### src/rtl/pc_sequencer_pkg.sv
// Shared definitions for the program-counter sequencer: default widths and
// the operation codes chosen each cycle by the priority encoder.
package pc_seq_pkg;

    localparam int unsigned PC_ADDR_W      = 8;
    localparam int unsigned PC_STACK_DEPTH = 4;

    typedef enum logic [2:0] {
        OP_NONE,
        OP_INC,
        OP_BR,
        OP_LOAD,
        OP_CALL,
        OP_RET,
        OP_ERR
    } pc_op_e;

    // Priority: call > ret > load > branch > inc. A call/ret conflict, an
    // overflowing call or an underflowing ret all collapse to OP_ERR.
    function automatic pc_op_e pc_decode(
        input logic call_pc,
        input logic ret_pc,
        input logic load_pc,
        input logic branch_pc,
        input logic inc_pc,
        input logic full,
        input logic empty
    );
        pc_op_e op;
        op = OP_NONE;
        if (call_pc && ret_pc)  op = OP_ERR;
        else if (call_pc)       op = full  ? OP_ERR : OP_CALL;
        else if (ret_pc)        op = empty ? OP_ERR : OP_RET;
        else if (load_pc)       op = OP_LOAD;
        else if (branch_pc)     op = OP_BR;
        else if (inc_pc)        op = OP_INC;
        return op;
    endfunction

endpackage

### src/rtl/pc_sequencer_ret_addr_stack.sv
// Return-address LIFO: register array indexed by the occupancy count.
// Overflow/underflow are the caller's responsibility.
module ret_addr_stack
    import pc_seq_pkg::*;
#(
    parameter int unsigned ADDR_W      = PC_ADDR_W,
    parameter int unsigned STACK_DEPTH = PC_STACK_DEPTH,
    localparam int unsigned DEPTH_W    = $clog2(STACK_DEPTH + 1)
) (
    input  logic               clk,
    input  logic               rst,
    input  logic               push,
    input  logic               pop,
    input  logic [ADDR_W-1:0]  wdata,
    output logic [ADDR_W-1:0]  rdata,
    output logic [DEPTH_W-1:0] depth,
    output logic               full,
    output logic               empty
);

    localparam int unsigned IDX_W = (STACK_DEPTH > 1) ? $clog2(STACK_DEPTH) : 1;

    logic [ADDR_W-1:0]  r_mem [STACK_DEPTH];
    logic [DEPTH_W-1:0] r_depth;
    logic [IDX_W-1:0]   w_wr_idx;
    logic [IDX_W-1:0]   w_rd_idx;

    assign w_wr_idx = IDX_W'(r_depth);
    assign w_rd_idx = IDX_W'(r_depth - 1'b1);

    // Contents need no reset; only the occupancy count is meaningful.
    always_ff @(posedge clk) begin
        if (push) begin
            r_mem[w_wr_idx] <= wdata;
        end
    end

    always_ff @(posedge clk or negedge rst) begin
        if (!rst) begin
            r_depth <= '0;
        end else if (push) begin
            r_depth <= r_depth + 1'b1;
        end else if (pop) begin
            r_depth <= r_depth - 1'b1;
        end
    end

    assign rdata = r_mem[w_rd_idx];
    assign depth = r_depth;
    assign full  = (r_depth == DEPTH_W'(STACK_DEPTH));
    assign empty = (r_depth == '0);

endmodule

### src/rtl/pc_sequencer.sv
// Program counter with load, increment, relative branch, call/return and a
// hardware return-address stack; one operation per clock.
module pc_sequencer
    import pc_seq_pkg::*;
#(
    parameter int unsigned      ADDR_W      = PC_ADDR_W,
    parameter int unsigned      STACK_DEPTH = PC_STACK_DEPTH,
    parameter logic [ADDR_W-1:0] RESET_ADDR = '0,
    localparam int unsigned     DEPTH_W     = $clog2(STACK_DEPTH + 1)
) (
    input  logic               clk,
    input  logic               rst,
    input  logic               load_pc,
    input  logic               inc_pc,
    input  logic               branch_pc,
    input  logic               call_pc,
    input  logic               ret_pc,
    input  logic [ADDR_W-1:0]  data_in,
    input  logic [ADDR_W-1:0]  offset,
    output logic [ADDR_W-1:0]  count,
    output logic [DEPTH_W-1:0] depth,
    output logic               stack_full,
    output logic               stack_empty,
    output logic               stack_err
);

    pc_op_e            w_op;
    logic [ADDR_W-1:0] r_count;
    logic              r_err;
    logic [ADDR_W-1:0] w_count_inc;
    logic [ADDR_W-1:0] w_count_br;
    logic [ADDR_W-1:0] w_ret_addr;
    logic              w_full;
    logic              w_empty;

    assign w_op = pc_decode(call_pc, ret_pc, load_pc, branch_pc, inc_pc, w_full, w_empty);

    // Same-width add is exactly the sign-extended add modulo 2^ADDR_W.
    assign w_count_inc = r_count + 1'b1;
    assign w_count_br  = r_count + offset;

    ret_addr_stack #(
        .ADDR_W      (ADDR_W),
        .STACK_DEPTH (STACK_DEPTH)
    ) u_ras (
        .clk   (clk),
        .rst   (rst),
        .push  (w_op == OP_CALL),
        .pop   (w_op == OP_RET),
        .wdata (w_count_inc),
        .rdata (w_ret_addr),
        .depth (depth),
        .full  (w_full),
        .empty (w_empty)
    );

    always_ff @(posedge clk or negedge rst) begin
        if (!rst) begin
            r_count <= RESET_ADDR;
            r_err   <= 1'b0;
        end else begin
            case (w_op)
                OP_INC:           r_count <= w_count_inc;
                OP_BR:            r_count <= w_count_br;
                OP_LOAD, OP_CALL: r_count <= data_in;
                OP_RET:           r_count <= w_ret_addr;
                OP_ERR:           r_err   <= 1'b1;
                default:          ;
            endcase
        end
    end

    assign count       = r_count;
    assign stack_full  = w_full;
    assign stack_empty = w_empty;
    assign stack_err   = r_err;

endmodule
### config.mk
export PLATFORM = ihp-sg13g2
export DESIGN_NAME = pc_sequencer
export DESIGN_NICKNAME = d
export VERILOG_FILES = /design/src/rtl/pc_sequencer_pkg.sv /design/src/rtl/pc_sequencer_ret_addr_stack.sv /design/src/rtl/pc_sequencer.sv
export SDC_FILE = /design/constraint.sdc
export NUM_CORES = 1
export LEC_CHECK = 0
export ABC_AREA = 0
export BUFFER_PORTS_ARGS = -buffer_cell sg13g2_buf_2
export CORE_MARGIN = 18
export CORE_UTILIZATION = 55
export DETAILED_ROUTE_END_ITERATION = 10
export HOLD_SLACK_MARGIN = 0.15
export PLACE_DENSITY = 0.81
export SLEW_MARGIN = 15
export SYNTH_ARGS = -nofsm -noshare
export SYNTH_HDL_FRONTEND = slang
export SYNTH_HIERARCHICAL = 1
export SYNTH_SLANG_ARGS = --single-unit
### constraint.sdc
create_clock -name clk -period 1.6 [get_ports clk]
set_input_delay 0.24 -clock clk [delete_from_list [all_inputs] [get_ports clk]]
set_output_delay 0.24 -clock clk [all_outputs]
set_load 0.005 [all_outputs]
### ihp-sg13g2_excerpts/config.mk
# Some lines of ihp-sg13g2/config.mk
# The design's config.mk overrides what is set with ?=.
export DONT_USE_CELLS += \
sg13g2_lgcp_1 \
sg13g2_sighold \
sg13g2_slgcp_1 \
sg13g2_dfrbp_2
export IO_PLACER_V ?= Metal2
export IO_PLACER_H ?= Metal3
export CORE_MARGIN ?= 17.5
export PLACE_DENSITY ?= 0.65
export MIN_ROUTING_LAYER    ?= Metal2
export MAX_ROUTING_LAYER    ?= Metal5
### ihp-sg13g2_excerpts/tech.lef
# Some lines of ihp-sg13g2/lef/sg13g2_tech.lef
LAYER Metal1
  TYPE ROUTING ;
  DIRECTION HORIZONTAL ;
  PITCH 0.42 ;
  WIDTH 0.16 ;
END Metal1
LAYER Metal2
  TYPE ROUTING ;
  DIRECTION VERTICAL ;
  PITCH 0.48 ;
  WIDTH 0.20 ;
END Metal2
LAYER Metal3
  TYPE ROUTING ;
  DIRECTION HORIZONTAL ;
  PITCH 0.42 ;
  WIDTH 0.20 ;
END Metal3
LAYER Metal4
  TYPE ROUTING ;
  DIRECTION VERTICAL ;
  PITCH 0.48 ;
  WIDTH 0.20 ;
END Metal4
LAYER Metal5
  TYPE ROUTING ;
  DIRECTION HORIZONTAL ;
  PITCH 0.42 ;
  WIDTH 0.20 ;
END Metal5
# Some lines of ihp-sg13g2/lef/sg13g2_stdcell.lef
SITE CoreSite
  CLASS CORE ;
  SIZE 0.48 BY 3.78 ;
END CoreSite
### ihp-sg13g2_excerpts/setRC.tcl
# Some lines of ihp-sg13g2/setRC.tcl
# kohm/um and pF/um, for estimates until the routed wires are extracted.
set_layer_rc -layer Metal2 -resistance 2.53519E-03 -capacitance 1.69121E-04
set_layer_rc -layer Metal3 -resistance 1.54329E-03 -capacitance 1.82832E-04
set_layer_rc -layer Metal4 -resistance 6.31424E-04 -capacitance 1.66454E-04
set_layer_rc -layer Metal5 -resistance 6.84051E-04 -capacitance 8.57431E-05
set_wire_rc -signal -resistance 2.07259E-03 -capacitance 1.73072E-04
set_wire_rc -clock -resistance 2.48603E-03 -capacitance 1.44812E-04
### ihp-sg13g2_excerpts/cells.lib
/* Parts of the Liberty data used for synthesis and timing (excerpt, values as in the source).
   Cells: for some kinds of gate, the type with the most total area after synthesis of the first
   run. It also covers part of the worst setup path after layout of the first run. Some of that
   path's arcs have their delay table, in full. Where several tables fit an arc's edges, the slowest
   sets its delay; tables that set no delay on this path are left out. Everything else is left out.
   */
/* ihp-sg13g2/lib/sg13g2_stdcell_typ_1p20V_25C.lib */
library (sg13g2_stdcell_typ_1p20V_25C) {
  delay_model : table_lookup;
  capacitive_load_unit (1,pf);
  leakage_power_unit : "1pW";
  time_unit : "1ns";
  voltage_unit : "1V";
  nom_temperature : 25;
  nom_voltage : 1.2;
  operating_conditions (sg13g2_stdcell_typ_1p20V_25C) {
    process : 1;
    temperature : 25;
    voltage : 1.2;
  }
  lu_table_template (TIMING_DELAY_7x7ds1) {
    variable_1 : input_net_transition;
    variable_2 : total_output_net_capacitance;
  }
  cell (sg13g2_a21oi_1) {
    area : 9.072;
    pin (Y) {
      direction : "output";
      function : "!((A1*A2)+B1)";
      timing () {
        related_pin : "A2";
        timing_sense : negative_unate;
        timing_type : combinational;
        cell_fall (TIMING_DELAY_7x7ds1) {
          index_1 ("0.0186, 0.0966, 0.174, 0.3294, 0.6408, 1.263, 2.5074");
          index_2 ("0.001, 0.0234, 0.039, 0.0648, 0.108, 0.18, 0.3");
          values ( \
            "0.0437264, 0.138243, 0.202253, 0.307777, 0.484323, 0.777835, 1.26719", \
            "0.0725252, 0.175583, 0.240124, 0.345771, 0.522307, 0.816419, 1.30523", \
            "0.0914559, 0.207923, 0.275062, 0.381905, 0.558629, 0.85247, 1.34211", \
            "0.117786, 0.261257, 0.336195, 0.449849, 0.629933, 0.924408, 1.41415", \
            "0.153592, 0.344823, 0.436272, 0.566693, 0.762833, 1.06775, 1.55973", \
            "0.200996, 0.46861, 0.587389, 0.752247, 0.983912, 1.32493, 1.84301", \
            "0.265774, 0.637842, 0.805929, 1.027, 1.32473, 1.73945, 2.33171" \
          );
        }
      }
    }
    pin (A1) {
      direction : "input";
      capacitance : 0.00301392;
      rise_capacitance : 0.00298592;
      fall_capacitance : 0.00304192;
    }
    pin (A2) {
      direction : "input";
      capacitance : 0.00304949;
      rise_capacitance : 0.00309582;
      fall_capacitance : 0.00300316;
    }
    pin (B1) {
      direction : "input";
      capacitance : 0.00287829;
      rise_capacitance : 0.0029488;
      fall_capacitance : 0.00280779;
    }
  }
  cell (sg13g2_dfrbpq_1) {
    area : 48.9888;
    cell_leakage_power : 510.516;
    pin (Q) {
      direction : "output";
      function : "IQ";
    }
    pin (CLK) {
      direction : "input";
      capacitance : 0.00276968;
      rise_capacitance : 0.00296935;
      fall_capacitance : 0.00253673;
    }
    pin (D) {
      direction : "input";
      capacitance : 0.00141962;
      rise_capacitance : 0.00140953;
      fall_capacitance : 0.00142972;
    }
    pin (RESET_B) {
      direction : "input";
      capacitance : 0.00508666;
      rise_capacitance : 0.00509659;
      fall_capacitance : 0.00507838;
    }
    ff (IQ,IQN) {
      clear : "RESET_B'";
      clocked_on : "CLK";
      next_state : "D";
    }
  }
  cell (sg13g2_mux2_1) {
    area : 18.144;
    cell_leakage_power : 246.339;
    pin (X) {
      direction : "output";
      function : "(!S*A0)+(S*A1)";
      timing () {
        related_pin : "S";
        timing_sense : negative_unate;
        timing_type : combinational;
        when : "(A0 * !A1)";
        cell_rise (TIMING_DELAY_7x7ds1) {
          index_1 ("0.0186, 0.0966, 0.174, 0.3294, 0.6408, 1.263, 2.5074");
          index_2 ("0.001, 0.0234, 0.039, 0.0648, 0.108, 0.18, 0.3");
          values ( \
            "0.115562, 0.184804, 0.228487, 0.300162, 0.420002, 0.619189, 0.950864", \
            "0.148863, 0.218209, 0.261906, 0.333675, 0.453421, 0.652689, 0.984593", \
            "0.169573, 0.238893, 0.282511, 0.354227, 0.473924, 0.673092, 1.00505", \
            "0.198968, 0.268352, 0.312032, 0.383808, 0.503451, 0.702602, 1.03451", \
            "0.239616, 0.309238, 0.352924, 0.424786, 0.544443, 0.743686, 1.07545", \
            "0.291374, 0.361519, 0.405289, 0.477068, 0.596893, 0.796155, 1.12786", \
            "0.354329, 0.426147, 0.46997, 0.541779, 0.661602, 0.861093, 1.19323" \
          );
        }
      }
    }
    pin (A0) {
      direction : "input";
      capacitance : 0.00278055;
      rise_capacitance : 0.00282301;
      fall_capacitance : 0.00273808;
    }
    pin (A1) {
      direction : "input";
      capacitance : 0.00288461;
      rise_capacitance : 0.0029269;
      fall_capacitance : 0.00284232;
    }
    pin (S) {
      direction : "input";
      capacitance : 0.00505031;
      rise_capacitance : 0.00509659;
      fall_capacitance : 0.00500403;
    }
  }
  cell (sg13g2_nand4_1) {
    area : 10.8864;
    pin (Y) {
      direction : "output";
      function : "!(A*B*C*D)";
      timing () {
        related_pin : "A";
        timing_sense : negative_unate;
        timing_type : combinational;
        cell_fall (TIMING_DELAY_7x7ds1) {
          index_1 ("0.0186, 0.0966, 0.174, 0.3294, 0.6408, 1.263, 2.5074");
          index_2 ("0.001, 0.0234, 0.039, 0.0648, 0.108, 0.18, 0.3");
          values ( \
            "0.0571422, 0.23621, 0.358715, 0.560983, 0.899797, 1.46363, 2.40448", \
            "0.0832838, 0.269501, 0.392465, 0.595222, 0.934148, 1.49842, 2.43911", \
            "0.101703, 0.302745, 0.426483, 0.629321, 0.968394, 1.53301, 2.47339", \
            "0.128065, 0.362824, 0.492718, 0.69756, 1.03638, 1.60097, 2.54196", \
            "0.166688, 0.458366, 0.607765, 0.829731, 1.17673, 1.74079, 2.68016", \
            "0.222943, 0.598115, 0.783269, 1.04512, 1.43144, 2.02012, 2.9652", \
            "0.306275, 0.798252, 1.03454, 1.36326, 1.83016, 2.50546, 3.51282" \
          );
        }
      }
    }
    pin (A) {
      direction : "input";
      capacitance : 0.00287103;
      rise_capacitance : 0.00290247;
      fall_capacitance : 0.00283958;
    }
    pin (B) {
      direction : "input";
      capacitance : 0.00301034;
      rise_capacitance : 0.00310698;
      fall_capacitance : 0.00291369;
    }
    pin (C) {
      direction : "input";
      capacitance : 0.00302907;
      rise_capacitance : 0.00313842;
      fall_capacitance : 0.00291972;
    }
    pin (D) {
      direction : "input";
      capacitance : 0.00299934;
      rise_capacitance : 0.00312127;
      fall_capacitance : 0.00287742;
    }
  }
  cell (sg13g2_o21ai_1) {
    area : 9.072;
    cell_leakage_power : 126.64;
    pin (Y) {
      direction : "output";
      function : "!((A1+A2)*B1)";
    }
    pin (A1) {
      direction : "input";
      capacitance : 0.00337155;
      rise_capacitance : 0.00346418;
      fall_capacitance : 0.00327892;
    }
    pin (A2) {
      direction : "input";
      capacitance : 0.0033406;
      rise_capacitance : 0.00352754;
      fall_capacitance : 0.00315366;
    }
    pin (B1) {
      direction : "input";
      capacitance : 0.00320963;
      rise_capacitance : 0.00329962;
      fall_capacitance : 0.00311964;
    }
  }
  cell (sg13g2_xnor2_1) {
    area : 14.5152;
    cell_leakage_power : 194.767;
    pin (Y) {
      direction : "output";
      function : "!(A^B)";
    }
    pin (A) {
      direction : "input";
      capacitance : 0.00562179;
      rise_capacitance : 0.00565498;
      fall_capacitance : 0.0055886;
    }
    pin (B) {
      direction : "input";
      capacitance : 0.00508831;
      rise_capacitance : 0.00510961;
      fall_capacitance : 0.00506701;
    }
  }
}
Yosys cells after proc, flatten, opt, wreduce, memory -nomap -nowiden
Memories as Yosys holds them, arrays and structs flattened.
Cells that the tools add are included.
{ "classes": {"mux": 13, "n_addsub": 4, "n_eq_ne": 7, "reduce_logical": 5} }
{ "op_table": {"columns": ["op", "n"], "rows": [
  ["$pmux 8 s4", 1],
  ["$mux 3", 5],
  ["$eq 3x3->1 const B", 4],
  ["$add 8x1->8 const B", 1],
  ["$add 8x8->8", 1],
  ["$mux 2", 4],
  ["$eq 3x2->1 const B", 2],
  ["$reduce_bool 4->1", 1],
  ["$add 3x1->3 const B", 1],
  ["$eq 3x1->1 const B", 1],
  ["$logic_not 3->1", 1],
  ["$mux 1", 3],
  ["$sub 3x1->3 const B", 1],
  ["$reduce_bool 2->1", 1],
  ["$reduce_or 2->1", 1],
  ["$logic_and 1x1->1", 1]
]} }
{ "word_totals": {"ramBits": 32, "ff_bits": 12, "mem_count": 1, "inputBits": 23} }
{ "mem_list": {"columns": ["name", "depth", "word_bits", "read_ports", "rd_ports_with_merged_regs", "wr", "line_no", "rtl"], "rows": [
  ["u_ras.r_mem", 4, 8, 1, 0, 1, "pc_sequencer_ret_addr_stack.sv:23", "logic [ADDR_W-1:0] r_mem [STACK_DEPTH];"]
]} }

Depth between registers and ports, before layout
Gate-level depths: netlist of the first run.
{ "depth": {"depth_word": 9, "ltp_mapped": 10, "depth_no_buf": 8} }

Cells and area by module
The synthesis of the first run kept the hierarchy.
{ "by_module_without_submodules": {"columns": ["mod", "n_inst", "cells_each", "area_per_inst_um2", "seq_area_each_um2"], "rows": [
  ["ret_addr_stack", 1, 98, 2879.5, 1714.6],
  ["pc_sequencer", 1, 157, 1962.9, 440.9]
]} }

Least setup slack after synthesis of the first run
OpenSTA, ideal clock, no wires.
{ "synth_path": {"kind": "reg2reg", "startpoint": "register u_ras.r_depth[1] (netlist: u_ras/depth[1])", "endpoint": "register r_count[7] (netlist: count[7])", "t_arrival_ps": 1244, "required_time_ps": 1469, "path_stages_with_launch": 11, "period_less_slack_ps": 1376, "setup_slack_ps": 224, "cell_sequence": "dfrbpq_1 > buf_8 > or2_1 > nor2_1 > nor2_1 > and2_1 > buf_1 > nor2_1 > nand2_1 > and4_1 > nand4_1"} }
{ "synth_via": {"elab_chain_cells": 8} }
{ "synth_lines": {"columns": ["element", "line_no", "rtl"], "rows": [
  ["start, declared", "pc_sequencer_ret_addr_stack.sv:24", "logic [DEPTH_W-1:0] r_depth;"],
  ["start signal, assigned", "pc_sequencer_ret_addr_stack.sv:42", "r_depth <= r_depth + 1'b1;"],
  ["start signal, assigned", "pc_sequencer_ret_addr_stack.sv:44", "r_depth <= r_depth - 1'b1;"],
  ["$logic_not 3->1 *", "pc_sequencer_ret_addr_stack.sv:51", "assign empty = (r_depth == '0);"],
  ["via stack_empty", "pc_sequencer.sv:23", "output logic stack_empty,"],
  ["$mux 2 *", "pc_sequencer_pkg.sv:33", "else if (ret_pc) op = empty ? OP_ERR : OP_RET;"],
  ["$mux 3 *", "pc_sequencer_pkg.sv:33", null],
  ["$mux 3 *", "pc_sequencer_pkg.sv:32", "else if (call_pc) op = full ? OP_ERR : OP_CALL;"],
  ["$mux 3 *", "pc_sequencer_pkg.sv:31", "if (call_pc && ret_pc) op = OP_ERR;"],
  ["$eq 3x2->1 or $eq 3x3->1 (tied branches)", "pc_sequencer.sv:62", "case (w_op)"],
  ["$reduce_or 2->1", "pc_sequencer.sv:62", null],
  ["$pmux 8 s4 or $reduce_bool 4->1 (tied branches)", null, null],
  ["end signal, assigned", "pc_sequencer.sv:63", "OP_INC: r_count <= w_count_inc;"],
  ["end signal, assigned", "pc_sequencer.sv:64", "OP_BR: r_count <= w_count_br;"],
  ["end signal, assigned", "pc_sequencer.sv:65", "OP_LOAD, OP_CALL: r_count <= data_in;"],
  ["end, declared", "pc_sequencer.sv:28", "logic [ADDR_W-1:0] r_count;"]
]} }
The timed path passes the listed nets; every way through them passes the cells marked *.
A chain may end at the register's enable or synchronous reset.

Worst setup path after layout of the first run
{ "layout_path": {"startpoint": "register r_count[1] (netlist: count[1])", "endpoint": "register r_count[7] (netlist: count[7])"} }
{ "layout_via": {"elab_chain_cells": 2} }
{ "layout_lines": {"columns": ["element", "line_no"], "rows": [
  ["$add 8x8->8 or $add 8x1->8 (tied branches)", "pc_sequencer.sv:40, pc_sequencer.sv:39"],
  ["$pmux 8 s4 *", "pc_sequencer.sv:62"]
]} }
Every way passes the cells marked *; elsewhere a longest branch is shown, timed or not.

Cells and area after synthesis of the first run, for the excerpt's cell types
{ "synth_cell_usage": {"columns": ["cell_type", "n", "total_area_um2"], "rows": [
  ["dfrbpq_1", 44, 2155.5],
  ["mux2_1", 34, 616.9],
  ["xnor2_1", 13, 188.7],
  ["o21ai_1", 18, 163.3],
  ["a21oi_1", 9, 81.6],
  ["nand4_1", 5, 54.4],
  ["other types (26)", 132, 1581.9],
  ["all cells", 255, 4842.3]
]} }

Cell delays on the worst setup path of the routed design of the first run
Extracted parasitics: loads include the wires, and delays are computed at the effective capacitance, not at the whole load.
{ "layout_launch": {"kind": "reg2reg", "launch_clk_at_ns": 0.2318} }
{ "layout_path_arcs": {"columns": ["cell_type", "pins", "edge_in_out", "wire_delay_in_ns", "in_slew_ns", "fanout", "output_load_pF", "cell_delay_ns"], "rows": [
  ["dfrbpq_1", "CLK->Q", "rise->rise", 0.0000, 0.0476, 6, 0.0250, 0.2402],
  ["a22oi_1", "A1->Y", "rise->fall", 0.0002, 0.1074, 3, 0.0110, 0.1271],
  ["o21ai_1", "A2->Y", "fall->rise", 0.0001, 0.0965, 2, 0.0084, 0.1420],
  ["nand2_1", "A->Y", "rise->fall", 0.0000, 0.1219, 2, 0.0110, 0.1106],
  ["a221oi_1", "A1->Y", "fall->rise", 0.0001, 0.0878, 4, 0.0178, 0.2839],
  ["a21oi_1", "A2->Y", "rise->fall", 0.0002, 0.2790, 1, 0.0070, 0.1456],
  ["mux2_1", "S->X", "fall->rise", 0.0001, 0.0889, 1, 0.0043, 0.1557],
  ["nand4_1", "A->Y", "rise->fall", 0.0000, 0.0372, 1, 0.0064, 0.1071]
]} }
{ "layout_path_end": {"t_arrival_ns": 1.5449, "required_time_ns": 1.6964, "setup_slack_ns": 0.1515} }

==> results.yml, run 1 <==
die:
  start_util_pct: 57.32
  die_h_um: 129.8
  io_pins: 37
  tapCellCount: 0
  rows: 24
  dieArea_mm2: 0.01686
  die_w_um: 129.8
  core_area_mm2: 0.008448
timing:
  max_freq_ghz: 0.6904
  maxSlewViolCount: 0
  setup-tns-final_ps: 0
  worstMarginPinSlew_ps: 358.1
  fanout_violations: 0
  finalClockSkew_ps: 6.165
  fin_crit_sh_pct: 90.53
  hold_violations: 0
  setup-violations-final: 0
  worst_hold_slack_ps: 218.9
  rsz0062_at_grt: "false"
  post-route-min-period_ps: 1448
  relSlewSlack_pct: 85.72
global_route:
  grt_max_degree: 9
  metal4_usage_pct: 0.2487
  antenna_found_initial: 0
  grt_pass1_wl_um: 13670
  grt_usage_pct: 7.174
  busiest_layer: "Metal2"
  use_metal2_pct: 19.31
  grt_pass1_vias: 2183
  grt_remaining_overflow: 0
  use_metal3_pct: 10.34
pwr:
  seqPwrFrac_pct: 53.3
  leakagePower_nw: 214.7
  p_total_mw: 4.512
  switchingPower_mw: 1.230
  swShare_pct: 27.26
  p_per_area_mw_per_mm2: 822.3
  comb_power_share_pct: 36.4
  p_int_mw: 3.282
  ir_worst_vdd_mv: 4.448
  p_clk_share_pct: 10.3
synthesis:
  muxShareOfSynthArea_pct: 19.03
  yosysTopAreaCellShare_pct: 44.51
  ys_seq_elements: 44
  synth_comb_area_leader: "multiplexers"
  yosys.area_share.simple_pct: 15.77
  yosysSeqAreaShare_pct: 44.51
  synth.most_common_cell: "dfrbpq_1"
  synth_top_cell_by_area: "dfrbpq_1"
  dominantRegCellSynth: "dfrbpq_1"
  ys_top_cells_by_count: "dfrbpq_1, mux2_1, nand2_1"
  synth_area_leaders: "dfrbpq_1, mux2_1, mux4_1"
  synth_area_per_cell_um2: 18.99
  synth-xor-area-share_pct: 5.396
  yosys_warnings: 4
  syn-cell-area_mm2: 0.004843
  syn_inst: 255
  synth_compound_area_share_pct: 9.886
  synth_cell_types: 32
clock_tree:
  htree_levels: 3
  cts_tree: "built"
  cts_root_buf: "buf_4"
  cts_setup_buffers: 0
  postCtsHoldBufs: 0
  cts_made_buffers: 9
  cts_resized: 0
  clock_latency_ps: 230
  clk_path_buf_depth: 2
  clock_sinks: 44
  clk_pin_slew_ps: 50
critical_path:
  r2r_end: "count[7]"
  worstSetupStartpointType: "register"
  rr_worst_depth: 7
  critical_path_class: "reg -> reg"
  r2r-start: "count[1]"
  worstPathArrival_ps: 1540
  reg2reg_slack_ps: 150
  end_kind: "register"
  path_max_fanout: 6
  required_ps: 1700
layout:
  n_fill_cell: 421
  syn_to_final_growth_pct: 13.30
  drive_above_1_share_pct: 14.83
  final_nets: 365
  final_cells: 344
  antenna_cells: 0
place:
  placed_cells: 330
  gp_routability_congestion: 0.4710
  port_buffers: 36
  hpwlAfterDp_um: 6776
route:
  vias: 2105
  ant_nets: 0
  vias_per_cell: 6.119
  drt_iter0_markers: 124
  drcViolationCount: 0
  post_drt_wl_per_cell_um: 25.25
  routed_wl_um: 8685
  dr.pass1.iters: 4
job:
  drv_cap: 0
outcome:
  status: "complete, no violations"
worst_hold_path:
  hp-class: "in -> async"
-- registers in the layout, summed over array words and instances (netlist names) --
name and flops:
count 8, stack_err 1, u_ras/depth 3, u_ras/r_mem 32
-- stage by stage --
step                      setup WS [ps]  cell area, um^2  util (%)
after detailed placement          106.9             5327     63.06
after CTS                         108.3             5479     64.86
after floorplan                   224.5             5068         -
after global placement            196.8             5327     63.06
after global routing              27.31             5487     64.95
final                             151.5             5487     64.95
-- per-layer routing --
metal / vias up / routed length, um
Metal5: - / 0
Metal4: 0 / 265
Metal3: 47 / 3495
Metal2: 953 / 4924
Metal1: 1105 / -
-- kinds of logic (layout without fill, tap and decap cells) --
group,after synthesis,count (layout)
multiplexers,42,42
AO/OA/AOI/OAI,46,46
other,1,32
buffers and inverters,18,76
XOR/XNOR,18,18
flip-flops,44,44
AND/OR/NAND/NOR,86,86
-- worst max-delay path by stage --
stage | from | to | slack [ps] | cells after the start
global route | count[1] | count[7] | 30 | 7
global placement | u_ras/depth[0] | count[2] | 200 | 9
detailed placement | count[1] | count[7] | 110 | 7
CTS | count[1] | count[7] | 110 | 7
finish | count[1] | count[7] | 150 | 7
floorplan | u_ras/depth[1] | count[7] | 220 | 10
-- power by group through the flow --
stage	logic, mW	registers [mW]	clock network (mW)
CTS	1.65	2.41	0.477
global placement	1.61	2.41	0
finish	1.64	2.40	0.465
global route	1.81	2.45	0.517
detailed placement	1.64	2.43	0
floorplan	1.35	2.38	0
-- cells in the final DEF, fill, tap and decap left out, types with 5 or more instances in the layout --
| cell | Yosys | layout |
|---|---|---|
| a21o_1 | 7 | 7 |
| a21oi_1 | 9 | 9 |
| a22oi_1 | 8 | 8 |
| and2_1 | 5 | 5 |
| buf_1 | 4 | 19 |
| buf_2 | 0 | 37 |
| buf_4 | 2 | 10 |
| dfrbpq_1 | 44 | 44 |
| inv_1 | 6 | 10 |
| mux2_1 | 34 | 34 |
| mux4_1 | 8 | 8 |
| nand2_1 | 19 | 19 |
| nand2b_1 | 7 | 7 |
| nand3_1 | 7 | 7 |
| nand4_1 | 5 | 5 |
| nor2_1 | 18 | 18 |
| nor3_1 | 6 | 6 |
| o21ai_1 | 18 | 18 |
| tiehi | 1 | 32 |
| xnor2_1 | 13 | 13 |
| xor2_1 | 5 | 5 |
-- final cells by class --
type	instances	area, um^2	share of cell area (%)
multi-input cells	192	2426	44.21
flip-flops and latches	44	2156	39.29
repair buffers	57	488.1	8.896
tie cells	32	232.2	4.233
clock buffers	9	130.6	2.381
inverters	6	32.66	0.5952
clock inverters	4	21.77	0.3968
-- critical path, cell delays in order (launching register included) --
cell	delay [ps]
dfrbpq_1	240
a22oi_1	130
o21ai_1	140
nand2_1	110
a221oi_1	280
a21oi_1	150
mux2_1	160
nand4_1	110
Note: power is estimated with default switching activity, not from simulation.
==> inputs of run 2 (changes only) <==
--- a/config.mk
+++ b/config.mk
@@ -5,7 +5,7 @@
 export SDC_FILE = /design/constraint.sdc
 export NUM_CORES = 1
 export LEC_CHECK = 0
-export ABC_AREA = 0
+export ABC_AREA = 1
 export BUFFER_PORTS_ARGS = -buffer_cell sg13g2_buf_2
 export CORE_MARGIN = 18
 export CORE_UTILIZATION = 55
==> constraint.sdc (replaced) <==
create_clock -name clk -period 1.6 [get_ports clk]
set_input_delay 0.32 -clock clk [delete_from_list [all_inputs] [get_ports clk]]
set_output_delay 0.32 -clock clk [all_outputs]
set_load 0.005 [all_outputs]
==> results.yml, run 2 <==
layout:
  final_nets: 418
  register_area_mm2: 0.002156
  n_fill_cell: 416
  largest_reg_flops: 32
  layout_common_cells: "nand2_1, dfrbpq_1, buf_2"
  regMostFlops: "u_ras/r_mem"
  multiInputGateArea_mm2: 0.002070
  drive_above_1_share_pct: 20.65
  antenna_cells: 0
  layout_commonest_cell: "nand2_1"
  syn_to_final_growth_pct: 16.78
timing:
  max_freq_ghz: 0.7023
  worstMarginPinSlew_ps: 223.2
  post-route-min-period_ps: 1424
  relSlewSlack_pct: 91.10
  finalClockSkew_ps: 2.832
  worst_hold_slack_ps: 284.1
  setup-tns-final_ps: 0
  finalWorstSetupSlack_ps: 176.2
  hold_violations: 0
  maxSlewViolCount: 0
  fanout_violations: 0
  setup-violations-final: 0
  rsz0062_at_grt: "false"
  fin_crit_sh_pct: 88.99
critical_path:
  cpPeakStageDelay_ps: 180
  required_ps: 1700
  cp_cell_sequence: "nor2_1 > inv_1 > nor2_2 > a21oi_2 > nand2_1 > nand2b_1 > nor2_2 > nor2_1 > inv_1 > nor2_2 > buf_2 > a221oi_1 > a22oi_1"
  worstPathArrival_ps: 1530
  cpMaxStageDelayCell: "dfrbpq_1"
  critical_path_class: "reg -> reg"
  crit_top_cell: "nor2_2"
  worstSetupStartpointType: "register"
  path_max_fanout: 6
  end_kind: "register"
synthesis:
  synth_top_cell_by_area: "dfrbpq_1"
  ys_seq_elements: 44
  synth_area_per_cell_um2: 14.94
  synth.most_common_cell: "nand2_1"
  synth_cell_types: 27
  syn-cell-area_mm2: 0.004541
  dominantRegCellSynth: "dfrbpq_1"
  yosysSeqAreaShare_pct: 47.47
  synth_area_leaders: "dfrbpq_1, nand2_1, o21ai_1"
  yosys_warnings: 4
  syn_inst: 304
  yosysTopAreaCellShare_pct: 47.47
  ys_top_cells_by_count: "nand2_1, dfrbpq_1, o21ai_1"
clock_tree:
  postCtsHoldBufs: 0
  clock_latency_ps: 230
  clk_path_buf_depth: 2
  htree_levels: 3
  clock_sinks: 44
  clk_pin_slew_ps: 50
  cts_made_buffers: 9
  cts_root_buf: "buf_4"
  cts_tree: "built"
route:
  post_drt_wl_per_cell_um: 20.71
  vias_per_cell: 5.589
  ant_nets: 0
  routed_wl_um: 8222
  vias: 2219
  drcViolationCount: 0
  drt_iter0_markers: 139
  dr.pass1.iters: 4
die:
  rows: 23
  start_util_pct: 57.89
  io_pins: 37
  core_area_mm2: 0.007845
  die_w_um: 126.9
  tapCellCount: 0
  dieArea_mm2: 0.01610
  die_h_um: 126.9
global_route:
  antenna_found_initial: 0
  grt_max_degree: 9
  grt_pass1_wl_um: 13460
  grt_pass1_vias: 2206
  grt_remaining_overflow: 0
  grt_usage_pct: 7.514
outcome:
  status: "complete, no violations"
pwr:
  ir_worst_vdd_mv: 7.685
  p_per_area_mw_per_mm2: 810.8
  leakagePower_nw: 182.0
place:
  dp_slack_ps: 90.43
  hpwlAfterDp_um: 6583
  port_buffers: 36
  gp_routability_congestion: 0.4355
worst_hold_path:
  hp-class: "reg -> reg"
job:
  drv_cap: 0
==> run 2: changes by cell type in the layout (fill, tap and decap cells not counted), moves of 12 or more <==
cell and change:
a22oi_1 +12, inv_1 +19, nand2_2 +14, mux2_1 -34, nand2_1 +51, o21ai_1 +20
==> run 2: report_power, final <==
part           internal, mW  switching [mW]
Clock                 0.214           0.246
Combinational         0.562           0.901
Sequential             2.15           0.223
==> run 2: logic make-up (layout without fill, tap and decap cells) <==
family,count (synthesis),in the layout,synth area share [%]
other,1,32,0.1598
and+or+nand+nor,127,127,23.30
buffers and inverters,41,103,6.873
xor gates and xnor gates,17,17,5.434
AOI/OAI and AO/OA,74,74,16.77
DFF,44,44,47.47
==> run 2: worst paths after layout <==
path / startpoint / end / slack [ps] / cells past startpoint
setup / recovery: u_ras/depth[0] / count[2] / 180 / 13
hold / removal: stack_err / stack_err / 280 / 1
setup reg to reg: u_ras/depth[0] / count[2] / 180 / 13
hold reg to reg: stack_err / stack_err / 280 / 1
max in group asynchronous: rst / count[6] / 1000 / 2
min in group asynchronous: rst / u_ras/depth[0] / 310 / 1
==> run 2: layer usage <==
metal   routed length, um  part of all wire, %  global-route usage (%)
Metal5                  0                    0                       0
Metal4                242                  2.9                 0.02975
Metal3               3437                   42                   11.00
Metal2               4542                   55                   20.17
==> run 2: worst max-delay path, delay by kind of cell, from the launching register on <==
family	cells	cell delay (ps)
simple gates	7	530
buf+inv	3	250
flops	1	180
compound gates	3	350
==> run 2: layout make-up <==
class / count / area share, %
sequential: 44 / 40.64
multi-input combinational: 218 / 39.04
timing repair buffer: 57 / 9.134
tie: 32 / 4.379
inverter: 33 / 3.934
clock buffer: 9 / 2.463
clock inverter: 4 / 0.4105
==> run 2: timing repair <==
action                                 in CTS  in global routing
gates resized for setup                     0                  1
setup buffers                               0                  2
setup endpoints to repair                   0                  8
endpoints found under the hold margin       0                  0
==> run 2: through the flow <==
stage / area [um^2] / cells / utilization [%] / total power [mW]
2_1_floorplan: 4766 / 335 / - / 3.362
3_3_place_gp: 5131 / 382 / 65.40 / 3.775
3_5_place_dp: 5131 / 382 / 65.40 / 3.837
4_1_cts: 5284 / 395 / 67.35 / 4.301
5_1_grt: 5303 / 397 / 67.60 / 4.585
6_report: 5303 / 397 / 67.60 / 4.300
==> inputs of run 3 (changes only) <==
--- a/config.mk
+++ b/config.mk
@@ -10,8 +10,10 @@
 export CORE_MARGIN = 18
 export CORE_UTILIZATION = 55
 export DETAILED_ROUTE_END_ITERATION = 10
+export GPL_TIMING_DRIVEN = 0
 export HOLD_SLACK_MARGIN = 0.15
 export PLACE_DENSITY = 0.81
+export RECOVER_POWER = 100
 export SLEW_MARGIN = 15
 export SYNTH_ARGS = -nofsm -noshare
 export SYNTH_HDL_FRONTEND = slang
==> constraint.sdc (replaced) <==
create_clock -name clk -period 1.6 [get_ports clk]
set_input_delay 0.32 -clock clk [delete_from_list [all_inputs] [get_ports clk]]
set_output_delay 0.32 -clock clk [all_outputs]
set_load 0.1 [all_outputs]
==> results.yml, run 3 (synthesis results as in run 2) <==
pwr:
  p_int_mw: 3.063
  p_clk_share_pct: 9.9
  comb_power_share_pct: 43.0
  seqPwrFrac_pct: 47.1
  switchingPower_mw: 2.015
  leakagePower_nw: 176.0
  ir_worst_vdd_mv: 5.266
  p_total_mw: 5.079
  p_per_area_mw_per_mm2: 907.3
  swShare_pct: 39.68
die:
  io_pins: 37
  dieArea_mm2: 0.01610
  core_area_mm2: 0.007845
  die_h_um: 126.9
  die_w_um: 126.9
  start_util_pct: 57.89
  rows: 23
  tapCellCount: 0
place:
  hpwlAfterDp_um: 7275
  gp_routability_congestion: 0.4355
  port_buffers: 36
  dp_slack_ps: -333.8
timing:
  fin_crit_sh_pct: 97.55
  max_freq_ghz: 0.6407
  setup-violations-final: 0
  fanout_violations: 0
  finalWorstSetupSlack_ps: 39.16
  post-route-min-period_ps: 1561
  relSlewSlack_pct: 82.93
  hold_violations: 0
  worstMarginPinSlew_ps: 427.9
  rsz0062_at_grt: "true"
  worst_hold_slack_ps: 287.6
  finalClockSkew_ps: 5.954
  maxSlewViolCount: 0
clock_tree:
  cts_made_buffers: 9
  clock_latency_ps: 230
  htree_levels: 3
  clock_sinks: 44
  clk_pin_slew_ps: 50
  cts_root_buf: "buf_4"
  clk_path_buf_depth: 2
  cts_tree: "built"
  postCtsHoldBufs: 0
critical_path:
  worstSetupStartpointType: "register"
  path_max_fanout: 4
  worstPathArrival_ps: 1670
  rr_worst_depth: 16
  r2r-start: "u_ras/depth[1]"
  reg2reg_slack_ps: 40
  r2r_end: "count[7]"
  required_ps: 1710
  critical_path_class: "reg -> reg"
  end_kind: "register"
route:
  vias: 2425
  drcViolationCount: 0
  post_drt_wl_per_cell_um: 23.39
  ant_nets: 0
  drt_iter0_markers: 134
  dr.pass1.iters: 4
  routed_wl_um: 9731
  vias_per_cell: 5.829
layout:
  antenna_cells: 0
  largest_reg_flops: 32
  drive_above_1_share_pct: 22.12
  syn_to_final_growth_pct: 23.25
  register_area_mm2: 0.002161
  layout_common_cells: "nand2_1, dfrbpq_1, o21ai_1, buf_1, tiehi"
  n_fill_cell: 369
  multiInputGateArea_mm2: 0.002092
  final_nets: 434
  regMostFlops: "u_ras/r_mem"
  layout_commonest_cell: "nand2_1"
global_route:
  grt_pass1_wl_um: 14890
  grt_max_degree: 9
  grt_pass1_vias: 2306
  antenna_found_initial: 0
  grt_remaining_overflow: 0
  grt_usage_pct: 8.465
worst_hold_path:
  hold_depth: 1
  hold_end: "stack_err"
  worstHoldStart: "stack_err"
  hp-class: "reg -> reg"
outcome:
  status: "complete, no violations"
job:
  drv_cap: 0
## run 3: cell count changes in the layout (fill, tap and decap cells not counted), sizes merged
cell / delta
buf: +19
## run 3: layout make-up
| cell class | instances | area share, % |
|---|---|---|
| plain buffers | 8 | 2.301 |
| flip-flops and latches | 44 | 38.61 |
| clock inverters | 4 | 0.3890 |
| inverters | 33 | 4.052 |
| multi-input cells | 218 | 37.37 |
| clock buffers | 12 | 2.723 |
| repair buffers | 65 | 10.41 |
| tie cells | 32 | 4.149 |
## run 3: metrics by stage
step / cells / TNS (ps) / cell area (um^2) / util, %
floorplan: 335 / -3360 / 4821 / -
detailed placement: 382 / -4800 / 5227 / 66.63
finish: 416 / 0 / 5597 / 71.35
CTS: 404 / 0 / 5483 / 69.89
global route: 416 / -187.5 / 5597 / 71.35
global placement: 371 / -3.976 / 5147 / 65.61
## run 3: timing repair
item / in CTS / in global routing
setup buffers: 6 / 12
setup endpoints to repair: 35 / 15
pin swaps: 4 / 9
gates resized for setup: 8 / 7
## run 3: power by group through the flow
stage	Combinational [mW]	Clock, mW	Sequential [mW]
final	2.18	0.503	2.39
after global routing	2.36	0.557	2.43
after CTS	2.12	0.511	2.39
after detailed placement	2.03	0	2.44
after global placement	1.93	0	2.42
after floorplan	1.10	0	2.85
## run 3: per-layer routing
layer | vias up | GRT usage (%) | wire (um)
Metal5 | - | 0 | 0
Metal4 | 0 | 0.4165 | 504
Metal2 | 1104 | 22.76 | 5224
Metal3 | 83 | 12.07 | 4001
Metal1 | 1238 | - | -
## run 3: worst max-delay path: stages (launching register included)
cell	delay (ps)
dfrbpq_2	190
nor2_2	90
buf_8	90
buf_16	70
inv_8	20
nor2_2	60
a21oi_2	80
nand2_2	50
nand2b_1	70
nor2_2	100
nand2_2	110
inv_4	50
nor3_2	60
buf_2	100
a21o_1	110
a221oi_1	90
a21oi_1	90
## run 3: how the worst max path moves through the flow
| stage | startpoint | to | slack [ps] | depth (start not counted) |
|---|---|---|---|---|
| 2_1_floorplan | u_ras/depth[0] | count[5] | -370 | 15 |
| 3_3_place_gp | u_ras/depth[0] | count[5] | -4 | 15 |
| 3_5_place_dp | u_ras/depth[0] | u_ras/depth[2] | -330 | 17 |
| 4_1_cts | u_ras/depth[0] | count[7] | 30 | 16 |
| 5_1_grt | u_ras/depth[1] | count[7] | -70 | 16 |
| 6_report | u_ras/depth[1] | count[7] | 40 | 16 |
